--- config.mk ---
export PLATFORM = asap7
export DESIGN_NAME = account_auth
export DESIGN_NICKNAME = d
export VERILOG_FILES = /design/src/rtl/account_auth.sv
export SDC_FILE = /design/constraint.sdc
export NUM_CORES = 1
export LEC_CHECK = 0
export BUFFER_PORTS_ARGS = -buffer_cell BUFx2_ASAP7_75t_R
export CAP_MARGIN = 20
export CELL_PAD_IN_SITES_DETAIL_PLACEMENT = 0
export CELL_PAD_IN_SITES_GLOBAL_PLACEMENT = 1
export CORE_ASPECT_RATIO = 0.9
export CORE_MARGIN = 2
export CORE_UTILIZATION = 30
export CORNER = TC
export DETAILED_ROUTE_END_ITERATION = 7
export PLACE_DENSITY_LB_ADDON = 0.2
export SLEW_MARGIN = 20
export SYNTH_ARGS = -nofsm -noshare
export SYNTH_HDL_FRONTEND = slang
export SYNTH_SLANG_ARGS = --single-unit
--- constraint.sdc ---
# times in ps, capacitances in fF
create_clock -name clk -period 440 [get_ports clk]
set_input_delay 22 -clock clk [delete_from_list [all_inputs] [get_ports clk]]
set_output_delay 22 -clock clk [all_outputs]
set_load 2 [all_outputs]
--- src/rtl/account_auth.sv ---
// account_auth: card/PIN authentication front end with a small account table.
// Holds a PIN, a balance and a failure count for each account, runs the card
// and PIN handshake, and stores the final session balance when the card is
// ejected.
// Optional feature: define AUTH_LOCKOUT_EN to lock an account after three
// consecutive PIN mismatches. Without it, retries are unlimited and
// card_reject/locked stay 0.
module account_auth #(
  parameter int unsigned ACCOUNTS      = 4,
  parameter int unsigned ID_WIDTH      = 2,
  parameter int unsigned balance_width = 20,
  parameter int unsigned PIN_DIGITS    = 4
) (
  input  logic                     clk,
  input  logic                     rst,
  input  logic                     prog_en,
  input  logic [ID_WIDTH-1:0]      prog_id,
  input  logic [4*PIN_DIGITS-1:0]  prog_pin,
  input  logic [balance_width-1:0] prog_balance,
  input  logic                     card_in,
  input  logic [ID_WIDTH-1:0]      card_id,
  input  logic                     digit_valid,
  input  logic [3:0]               digit,
  input  logic                     timeout,
  input  logic                     card_out,
  input  logic [balance_width-1:0] wb_balance,
  output logic                     psw_en,
  output logic [balance_width-1:0] current_balance,
  output logic                     wrong_psw,
  output logic                     pin_ok,
  output logic                     card_reject,
  output logic                     locked,
  output logic                     busy
);

  localparam int unsigned PIN_W  = 4 * PIN_DIGITS;
  localparam int unsigned CNT_W  = $clog2(PIN_DIGITS + 1);
  localparam int unsigned FAIL_W = 2;
  localparam logic [FAIL_W-1:0] FAIL_MAX = FAIL_W'(3);

  typedef enum logic [2:0] {
    IDLE,
    LOAD,
    ENTRY,
    CHECK,
    SESSION
  } state_t;

  state_t                   state;
  logic [PIN_W-1:0]         pin_tab  [ACCOUNTS];
  logic [balance_width-1:0] bal_tab  [ACCOUNTS];
  logic [FAIL_W-1:0]        fail_tab [ACCOUNTS];
  logic [ID_WIDTH-1:0]      sel_id;
  logic [PIN_W-1:0]         pin_sr;
  logic [CNT_W-1:0]         dig_cnt;
  logic [FAIL_W-1:0]        fail_inc;

`ifdef AUTH_LOCKOUT_EN
  logic [ACCOUNTS-1:0]      lock_tab;
`else
  assign card_reject = 1'b0;
  assign locked      = 1'b0;
`endif

  // Saturating next fail count of the session account.
  always_comb begin
    fail_inc = fail_tab[sel_id];
    if (fail_tab[sel_id] != FAIL_MAX) begin
      fail_inc = fail_tab[sel_id] + FAIL_W'(1);
    end
  end

  // Session FSM, account table and registered outputs.
  always_ff @(posedge clk) begin
    if (rst) begin
      state           <= IDLE;
      sel_id          <= '0;
      pin_sr          <= '0;
      dig_cnt         <= '0;
      current_balance <= '0;
      psw_en          <= 1'b0;
      wrong_psw       <= 1'b0;
      pin_ok          <= 1'b0;
      busy            <= 1'b0;
      for (int i = 0; i < int'(ACCOUNTS); i++) begin
        pin_tab[i]  <= '0;
        bal_tab[i]  <= '0;
        fail_tab[i] <= '0;
      end
`ifdef AUTH_LOCKOUT_EN
      lock_tab    <= '0;
      card_reject <= 1'b0;
      locked      <= 1'b0;
`endif
    end else begin
      psw_en    <= 1'b0;
      wrong_psw <= 1'b0;
      pin_ok    <= 1'b0;
`ifdef AUTH_LOCKOUT_EN
      card_reject <= 1'b0;
`endif
      case (state)
        IDLE: begin
          if (prog_en) begin
            pin_tab[prog_id]  <= prog_pin;
            bal_tab[prog_id]  <= prog_balance;
            fail_tab[prog_id] <= '0;
`ifdef AUTH_LOCKOUT_EN
            lock_tab[prog_id] <= 1'b0;
            if (prog_id == sel_id) begin
              locked <= 1'b0;
            end
`endif
          end else if (card_in) begin
            sel_id <= card_id;
            state  <= LOAD;
            busy   <= 1'b1;
`ifdef AUTH_LOCKOUT_EN
            locked <= lock_tab[card_id];
`endif
          end
        end

        LOAD: begin
          if (timeout) begin
            state <= IDLE;
            busy  <= 1'b0;
`ifdef AUTH_LOCKOUT_EN
          end else if (lock_tab[sel_id]) begin
            card_reject <= 1'b1;
            state       <= IDLE;
            busy        <= 1'b0;
`endif
          end else begin
            psw_en          <= 1'b1;
            current_balance <= bal_tab[sel_id];
            pin_sr          <= '0;
            dig_cnt         <= '0;
            state           <= ENTRY;
          end
        end

        ENTRY: begin
          if (timeout) begin
            state <= IDLE;
            busy  <= 1'b0;
          end else if (digit_valid && (digit <= 4'd9)) begin
            // First digit ends up in the most significant nibble.
            pin_sr  <= (pin_sr << 4) | PIN_W'(digit);
            dig_cnt <= dig_cnt + CNT_W'(1);
            if (dig_cnt == CNT_W'(PIN_DIGITS - 1)) begin
              state <= CHECK;
            end
          end
        end

        CHECK: begin
          if (timeout) begin
            state <= IDLE;
            busy  <= 1'b0;
          end else if (pin_sr == pin_tab[sel_id]) begin
            pin_ok           <= 1'b1;
            fail_tab[sel_id] <= '0;
            state            <= SESSION;
          end else begin
            wrong_psw        <= 1'b1;
            fail_tab[sel_id] <= fail_inc;
            pin_sr           <= '0;
            dig_cnt          <= '0;
            state            <= ENTRY;
`ifdef AUTH_LOCKOUT_EN
            if (fail_inc == FAIL_MAX) begin
              lock_tab[sel_id] <= 1'b1;
              locked           <= 1'b1;
              state            <= IDLE;
              busy             <= 1'b0;
            end
`endif
          end
        end

        SESSION: begin
          if (card_out) begin
            bal_tab[sel_id] <= wb_balance;
            current_balance <= wb_balance;
            state           <= IDLE;
            busy            <= 1'b0;
          end
        end

        default: begin
          state <= IDLE;
          busy  <= 1'b0;
        end
      endcase
    end
  end

endmodule

==> results of run 1 <==
-- per-stage QoR --
step	instance area (µm²)	setup WS (ps)	util	power, µW	instances
5_1_grt	170	8.51	0.361	1430	1521
2_1_floorplan	143	74.9	-	791	1136
6_report	170	22.3	0.361	1390	1521
4_1_cts	170	40.4	0.361	1400	1518
3_5_place_dp	149	38.5	0.317	830	1314
3_3_place_gp	149	41.7	0.317	830	1314
-- worst max-delay path: cells and delay by family (launching register included) --
| kind | cells | cell delay [ps] |
|---|---|---|
| AOI/OAI and AO/OA | 4 | 126 |
| buffers and inverters | 1 | 35 |
| DFF | 1 | 68 |
| and+or+nand+nor | 3 | 135 |
-- state kept, by name (all words and copies together), names as in the netlist, named ones only --
signal / flops
pin_sr: 16
psw_en: 1
pin_tab: 64
sel_id: 2
current_balance: 20
pin_ok: 1
bal_tab: 80
busy: 1
dig_cnt: 3
wrong_psw: 1
state: 3
-- routing by layer --
metal	track usage	share of wire	vias to the layer above
M1	-	-	4312
M4	0.0238	0.074	57
M2	0.176	0.49	5996
M5	0.0180	0.023	2
M3	0.112	0.41	420
M7	0	0	-
M6	0	0	0
-- what timing repair did --
| action | 4_1_cts | 5_1_grt |
|---|---|---|
| hold buffers | 172 | 3 |
| hold endpoints to repair | 173 | 4 |
| setup buffers | 0 | 0 |
-- kinds of logic after synthesis --
family,after synthesis
AO/OA/AOI/OAI,437
AND/OR/NAND/NOR,249
buffers and inverters,246
flip-flops,194
XOR/XNOR,8
other,1
-- cells in the final DEF (no fill, tap or decap), drive strengths merged --
cell     Yosys  routed
BUF         94     314
DFFHQN     194     194
INV        152     161
OA211      124     124
NAND2      121     121
OAI21      114     114
OA21        87      87
AO21        86      86
OR3         86      86
AOI22       20      20
AND3        10      10
AND2         8       8
NOR2         6       6
XOR2         5       5
AND4         5       5
OR2          4       4
NOR3         4       4
CKINVDC      0       4
XNOR2        3       3
AOI21        2       2
OR4          2       2
TIELO        1       2
AND5         2       2
AO32         1       1
AOI211       1       1
NAND3        1       1
AO221        1       1
OA31         1       1
-- cell usage after synthesis (all sizes together) --
library cell | count | area, µm²
AND2 | 8 | 0.700
AND3 | 10 | 0.875
AND4 | 5 | 0.539
AND5 | 2 | 0.408
AO21 | 86 | 7.52
AO221 | 1 | 0.146
AO32 | 1 | 0.117
AOI21 | 2 | 0.233
AOI211 | 1 | 0.175
AOI22 | 20 | 2.92
BUF | 94 | 7.93
DFFHQN | 194 | 56.6
INV | 152 | 6.65
NAND2 | 121 | 10.6
NAND3 | 1 | 0.160
NOR2 | 6 | 0.525
NOR3 | 4 | 0.642
OA21 | 87 | 8.88
OA211 | 124 | 14.5
OA31 | 1 | 0.219
OAI21 | 114 | 13.3
OR2 | 4 | 0.350
OR3 | 86 | 7.52
OR4 | 2 | 0.204
TIELO | 1 | 0.0437
XNOR2 | 3 | 0.481
XOR2 | 5 | 0.846
-- final timing paths --
check                                      end  depth (start not counted)                         start  slack (ps)
hold / removal     pin_tab[0][3]$_SDFFCE_PN0P_                          4                   prog_pin[3]           6
hold reg to reg   bal_tab[2][19]$_SDFFCE_PN0P_                          2  bal_tab[2][19]$_SDFFCE_PN0P_          63
setup reg to reg       dig_cnt[2]$_SDFFE_PP0P_                          8                     flip-flop          22
setup / recovery       dig_cnt[2]$_SDFFE_PP0P_                          8                     flip-flop          22
-- power breakdown --
part	switching [µW]	total (µW)	leakage, µW	internal (µW)
clock network	242	550	0.0112	308
logic	124	250	0.112	126
registers	19.1	588	0.0431	569
total	385	1390	0.166	1000
-- cell type report --
class                           count  area share
Clock buffer                       19      0.0350
Clock inverter                     13      0.0131
Inverter                          152      0.0392
Tie cell                            2    0.000514
Sequential cell                   194       0.333
Timing Repair Buffer              295       0.132
Multi-Input combinational cell    694       0.422
Tap cell                          152      0.0260
==> impl_metrics.py, run 1 <==
metrics = {
    "status": {
        "status": "completed",
    },
    "drt": {
        "first_iter_violations": 284,
        "route.m4.wl_um": 275,
        "viasPerCell": 7.09,
        "totalWireLength_um": 3730,
        "wl_per_cell_um": 2.45,
        "dr.pass1.iters": 4,
        "drc_errors": 0,
        "num_vias": 10800,
        "antenna_left": 0,
        "wl_m3_um": 1530,
        "drt-m2-wl_um": 1830,
    },
    "layout": {
        "syn_to_final_growth_pct": 19.0,
        "multi_input_area_um2": 71.8,
        "regArea_um2": 56.6,
        "final_nets": 1427,
        "nFillCells": 2344,
        "antennaDiodeCount": 0,
        "drive_gt1_frac": 0.410,
    },
    "clocking": {
        "cts_tree": "done",
        "clock-sinks": 194,
        "cts_buffers": 17,
        "clk_pin_slew_ps": 14,
        "cts_max_path_buffers": 2,
        "ctsHtreeMaxLevel": 4,
        "root_buffer": "BUFx8",
        "clkLatencyLatePin_ps": 84,
        "cts_resized": 0,
    },
    "critical_path": {
        "cp-start-kind": "flip-flop",
        "crit_chain": "BUFx10 -> NAND2x1 -> OA211x2 -> OA21x2 -> OA211x2 -> AND4x2 -> AND5x2 -> OA31x2",
        "end_kind": "flip-flop",
        "worstSetupPathType": "flip-flop to flip-flop",
        "critPathRequiredTime_ps": 506,
        "cp_slowest_cell": "DFFHQNx3",
        "critPathArrivalTime_ps": 484,
        "crit_fanout": 65,
        "cpPeakStageDelay_ps": 68,
        "cp_common_cell": "OA211x2",
    },
    "yosys": {
        "synthXorXnorAreaFrac": 0.00928,
        "postSynthAreaPerCell_um2": 0.126,
        "synth_fa_ha_area_frac": 0,
        "synth_compound_area_frac": 0.335,
        "ys_ff_latch": 194,
        "synthSimpleGateAreaFrac": 0.157,
        "synth_area_um2": 143,
        "synth_comb_area_leader": "compound AO/OA/AOI/OAI gates",
        "yosysSeqAreaShare": 0.396,
        "synthCells": 1135,
        "synthesis.yosys.warnings": 1,
        "ys_types": 33,
    },
    "power_and_ir_drop": {
        "powerDensity_nw_per_um2": 8150,
        "vdd_drop_max_mv": 2.92,
        "p_leak_uw": 0.166,
    },
    "floorplanning": {
        "io-pin-count": 97,
        "die_area_um2": 668,
        "dieHeight_um": 24.7,
        "initial_utilization": 0.304,
        "rows": 76,
        "design.core.area_um2": 471,
        "die_w_um": 27.0,
    },
    "sta": {
        "slew_headroom": 0.309,
        "hold_viol_final": 0,
        "fin_hold_ws_ps": 5.83,
        "fin_skew_ps": 9.37,
        "grt_setup_unrepaired": "no",
        "slew_violations": 0,
        "setup_viol": 0,
        "fmaxAchievable_mhz": 2390,
        "min_period_over_period": 0.949,
        "worst_pin_slew_ps": 221,
        "min_period_ps": 418,
        "setup-tns-final_ps": 0,
    },
    "grt": {
        "grt_usage": 0.0671,
        "grt_max_degree": 113,
        "grt_overflow": 0,
        "grt_pass1_vias": 9581,
        "grt_pass1_wl_um": 5560,
    },
    "placement": {
        "io_buffers": 94,
        "hpwl_um": 2440,
        "gp_congestion": 0.532,
    },
    "run": {
        "maxCapViolations": 0,
    },
    "worst_hold_path": {
        "holdCritPathClass": "input pin to flip-flop",
    },
}
(Power assumes the default switching activity.)
==> run 2, diff against run 1 <==
ABC_AREA = 1   (was default)
==> impl_metrics.py, run 2 <==
metrics = {
    "drt": {
        "drc_errors": 0,
        "num_vias": 10900,
        "antenna_left": 0,
        "viasPerCell": 6.98,
        "dr.pass1.iters": 4,
        "totalWireLength_um": 3850,
        "wl_m3_um": 1760,
        "route.m4.wl_um": 212,
        "wl_per_cell_um": 2.46,
        "drt-m2-wl_um": 1750,
        "first_iter_violations": 185,
    },
    "yosys": {
        "postSynthAreaPerCell_um2": 0.123,
        "ys_ff_latch": 194,
        "synthArstFlopShare": 0,
        "synth_most_common_cell": "INVx1",
        "synthCells": 1191,
        "synthesis.yosys.warnings": 1,
        "ys_types": 31,
        "synth_top_area_frac": 0.385,
        "yosysTopAreaCell": "DFFHQNx1",
        "synth_area_leaders": "DFFHQNx1 (38%), NAND2x1 (7.9%), OAI21x1 (6.9%)",
        "yosysSeqAreaShare": 0.385,
        "synth_area_um2": 147,
        "synth_common_cells": "INVx1 (195), DFFHQNx1 (194), NAND2x1 (132)",
        "synth_flop_cell": "DFFHQNx1",
    },
    "worst_hold_path": {
        "hold_end": "busy$_SDFFE_PP0P_",
        "holdCritPathClass": "input pin to flip-flop",
        "hold-path-cell-count": 4,
        "hold_start": "card_in",
    },
    "sta": {
        "slew_headroom": 0.476,
        "grt_setup_unrepaired": "no",
        "min_period_ps": 421,
        "min_period_over_period": 0.958,
        "fin_skew_ps": 11.2,
        "postLayoutSetupSlackWorst_ps": 18.6,
        "setup-tns-final_ps": 0,
        "setup_viol": 0,
        "slew_violations": 0,
        "fmaxAchievable_mhz": 2370,
        "hold_viol_final": 0,
        "worst_pin_slew_ps": 168,
    },
    "grt": {
        "grt_pass1_vias": 10300,
        "grt_pass1_wl_um": 5800,
        "grt_overflow": 0,
        "grt_usage": 0.0688,
        "grt_max_degree": 55,
    },
    "layout": {
        "layout_common_cells": "BUFx2 (247), INVx1 (194), DFFHQNx1 (192)",
        "nFillCells": 2383,
        "largest_register": "bal_tab",
        "multi_input_area_um2": 74.4,
        "syn_to_final_growth_pct": 19.1,
        "regArea_um2": 56.6,
        "antennaDiodeCount": 0,
        "drive_gt1_frac": 0.284,
        "final_nets": 1472,
        "largest_reg_flops": 80,
        "design_area_um2": 175,
        "reg_top3": "bal_tab: 80 flops, pin_tab: 64 flops, current_balance: 20 flops",
        "layout_commonest_cell": "BUFx2",
    },
    "placement": {
        "gp_congestion": 0.534,
        "io_buffers": 94,
        "place_area_um2": 154,
        "pre_cts_slack_ps": 39.4,
        "hpwl_um": 2500,
    },
    "floorplanning": {
        "dieHeight_um": 25.0,
        "die_w_um": 27.3,
        "die_area_um2": 683,
        "initial_utilization": 0.304,
        "io-pin-count": 97,
        "design.core.area_um2": 484,
        "rows": 77,
    },
    "critical_path": {
        "cp_common_cell": "NAND2x1",
        "crit_fanout": 52,
        "worstSetupPathType": "flip-flop to flip-flop",
        "cp_slowest_cell": "DFFHQNx3",
        "critPathTopFamily": "simple AND/OR/NAND/NOR gates",
        "critPathArrivalTime_ps": 492,
        "r2r_cells": 14,
        "rr_endpoint": "state[2]$_SDFFE_PP0P_",
        "crit_chain": "BUFx10 -> NAND2x1 -> INVx1 -> NOR2x1 -> OAI21x1 -> NAND2x1 -> NAND2x1 -> NOR2x1 -> NAND2x2 -> NOR3x1 -> BUFx3 -> NAND2x1 -> AOI21x1 -> BUFx2",
        "cp_num_buf_inv": 4,
        "r2r_setup_slack_ps": 19,
        "end_kind": "flip-flop",
        "critPathRequiredTime_ps": 511,
        "path_depth": 14,
        "cp-start-kind": "flip-flop",
        "cpPeakStageDelay_ps": 75,
    },
    "clocking": {
        "cts_resized": 0,
        "postCtsSetupBuffers": 0,
        "cts_buffers": 17,
        "root_buffer": "BUFx8",
        "cts_max_path_buffers": 2,
        "clock-sinks": 194,
        "cts_tree": "done",
        "clk_pin_slew_ps": 17,
        "cts.hold.buffers_added": 151,
        "clkLatencyLatePin_ps": 87,
        "ctsHtreeMaxLevel": 4,
    },
    "power_and_ir_drop": {
        "p_seq_frac": 0.406,
        "pwr-share-comb": 0.157,
        "clkPwrFrac": 0.437,
        "powerDensity_nw_per_um2": 8090,
        "intPower_uw": 1020,
        "swShare": 0.277,
        "p_switching_uw": 393,
        "power_uw": 1420,
        "p_leak_uw": 0.159,
        "vdd_drop_max_mv": 2.74,
    },
    "run": {
        "maxCapViolations": 0,
    },
    "status": {
        "status": "completed",
    },
}
[run 2: cell types whose count changed in the layout (fill, tap and decap cells not counted), moves of 22 or more]
| cell | change |
|---|---|
| AO22x1 | +52 |
| AO32x1 | +51 |
| AOI21x1 | +71 |
| INVx1 | +43 |
| NOR2x1 | +60 |
| OA211x2 | -122 |
| OA21x2 | -22 |
| OAI21x1 | -27 |
| OAI22x1 | +40 |
| OR3x1 | -83 |
[run 2: kinds of logic after synthesis]
family                    after synthesis  share of synthesized area
buffers and inverters                 286                      0.108
xor gates and xnor gates                1                    0.00109
DFF                                   194                      0.385
other                                   1                   0.000298
AOI/OAI and AO/OA                     478                      0.365
and+or+nand+nor                       231                      0.140
[run 2: final cells by class]
| type | count | area share |
|---|---|---|
| clock buffer | 21 | 0.0403 |
| clock inverter | 11 | 0.0134 |
| inverter | 197 | 0.0497 |
| multi-input combinational | 710 | 0.425 |
| sequential | 194 | 0.323 |
| tap | 154 | 0.0257 |
| tie | 2 | 0.000500 |
| timing repair buffer | 279 | 0.122 |
[run 2: per-layer routing]
metal  vias up  track usage  share of wire
M1        4409            -              -
M2        6042        0.166           0.46
M3         401        0.130           0.46
M4          87       0.0205          0.055
M5           2       0.0189          0.032
M6           0            0              0
M7           -            0              0
[run 2: tightest hold or removal path: cells and delay by family]
kind,cells,cell delay (ps)
compound gates,1,26
simple gates,1,21
buf+inv,2,33
[run 2: how the worst max path moves through the flow]
stage / startpoint / end
2_1_floorplan: flip-flop / dig_cnt[0]$_SDFFE_PP0P_
3_3_place_gp: flip-flop / dig_cnt[1]$_SDFFE_PP0P_
3_5_place_dp: flip-flop / pin_sr[3]$_SDFFE_PP0P_
4_1_cts: flip-flop / state[2]$_SDFFE_PP0P_
5_1_grt: flip-flop / state[2]$_SDFFE_PP0P_
6_report: flip-flop / state[2]$_SDFFE_PP0P_
[run 2: stage by stage]
step / cells / hold WS [ps] / utilization
2_1_floorplan: 1192 / 29.1 / -
3_3_place_gp: 1383 / 50.5 / 0.319
3_5_place_dp: 1383 / 51.0 / 0.319
4_1_cts: 1566 / 0.00986 / 0.361
5_1_grt: 1568 / 0.0118 / 0.362
6_report: 1568 / 2.82 / 0.362
[run 2: power by group through the flow]
stage | Clock, µW | Combinational (µW) | Sequential, µW
after global placement | 0 | 202 | 592
after global routing | 646 | 235 | 575
after CTS | 628 | 224 | 575
after detailed placement | 0 | 201 | 592
final | 619 | 222 | 575
after floorplan | 0 | 165 | 589
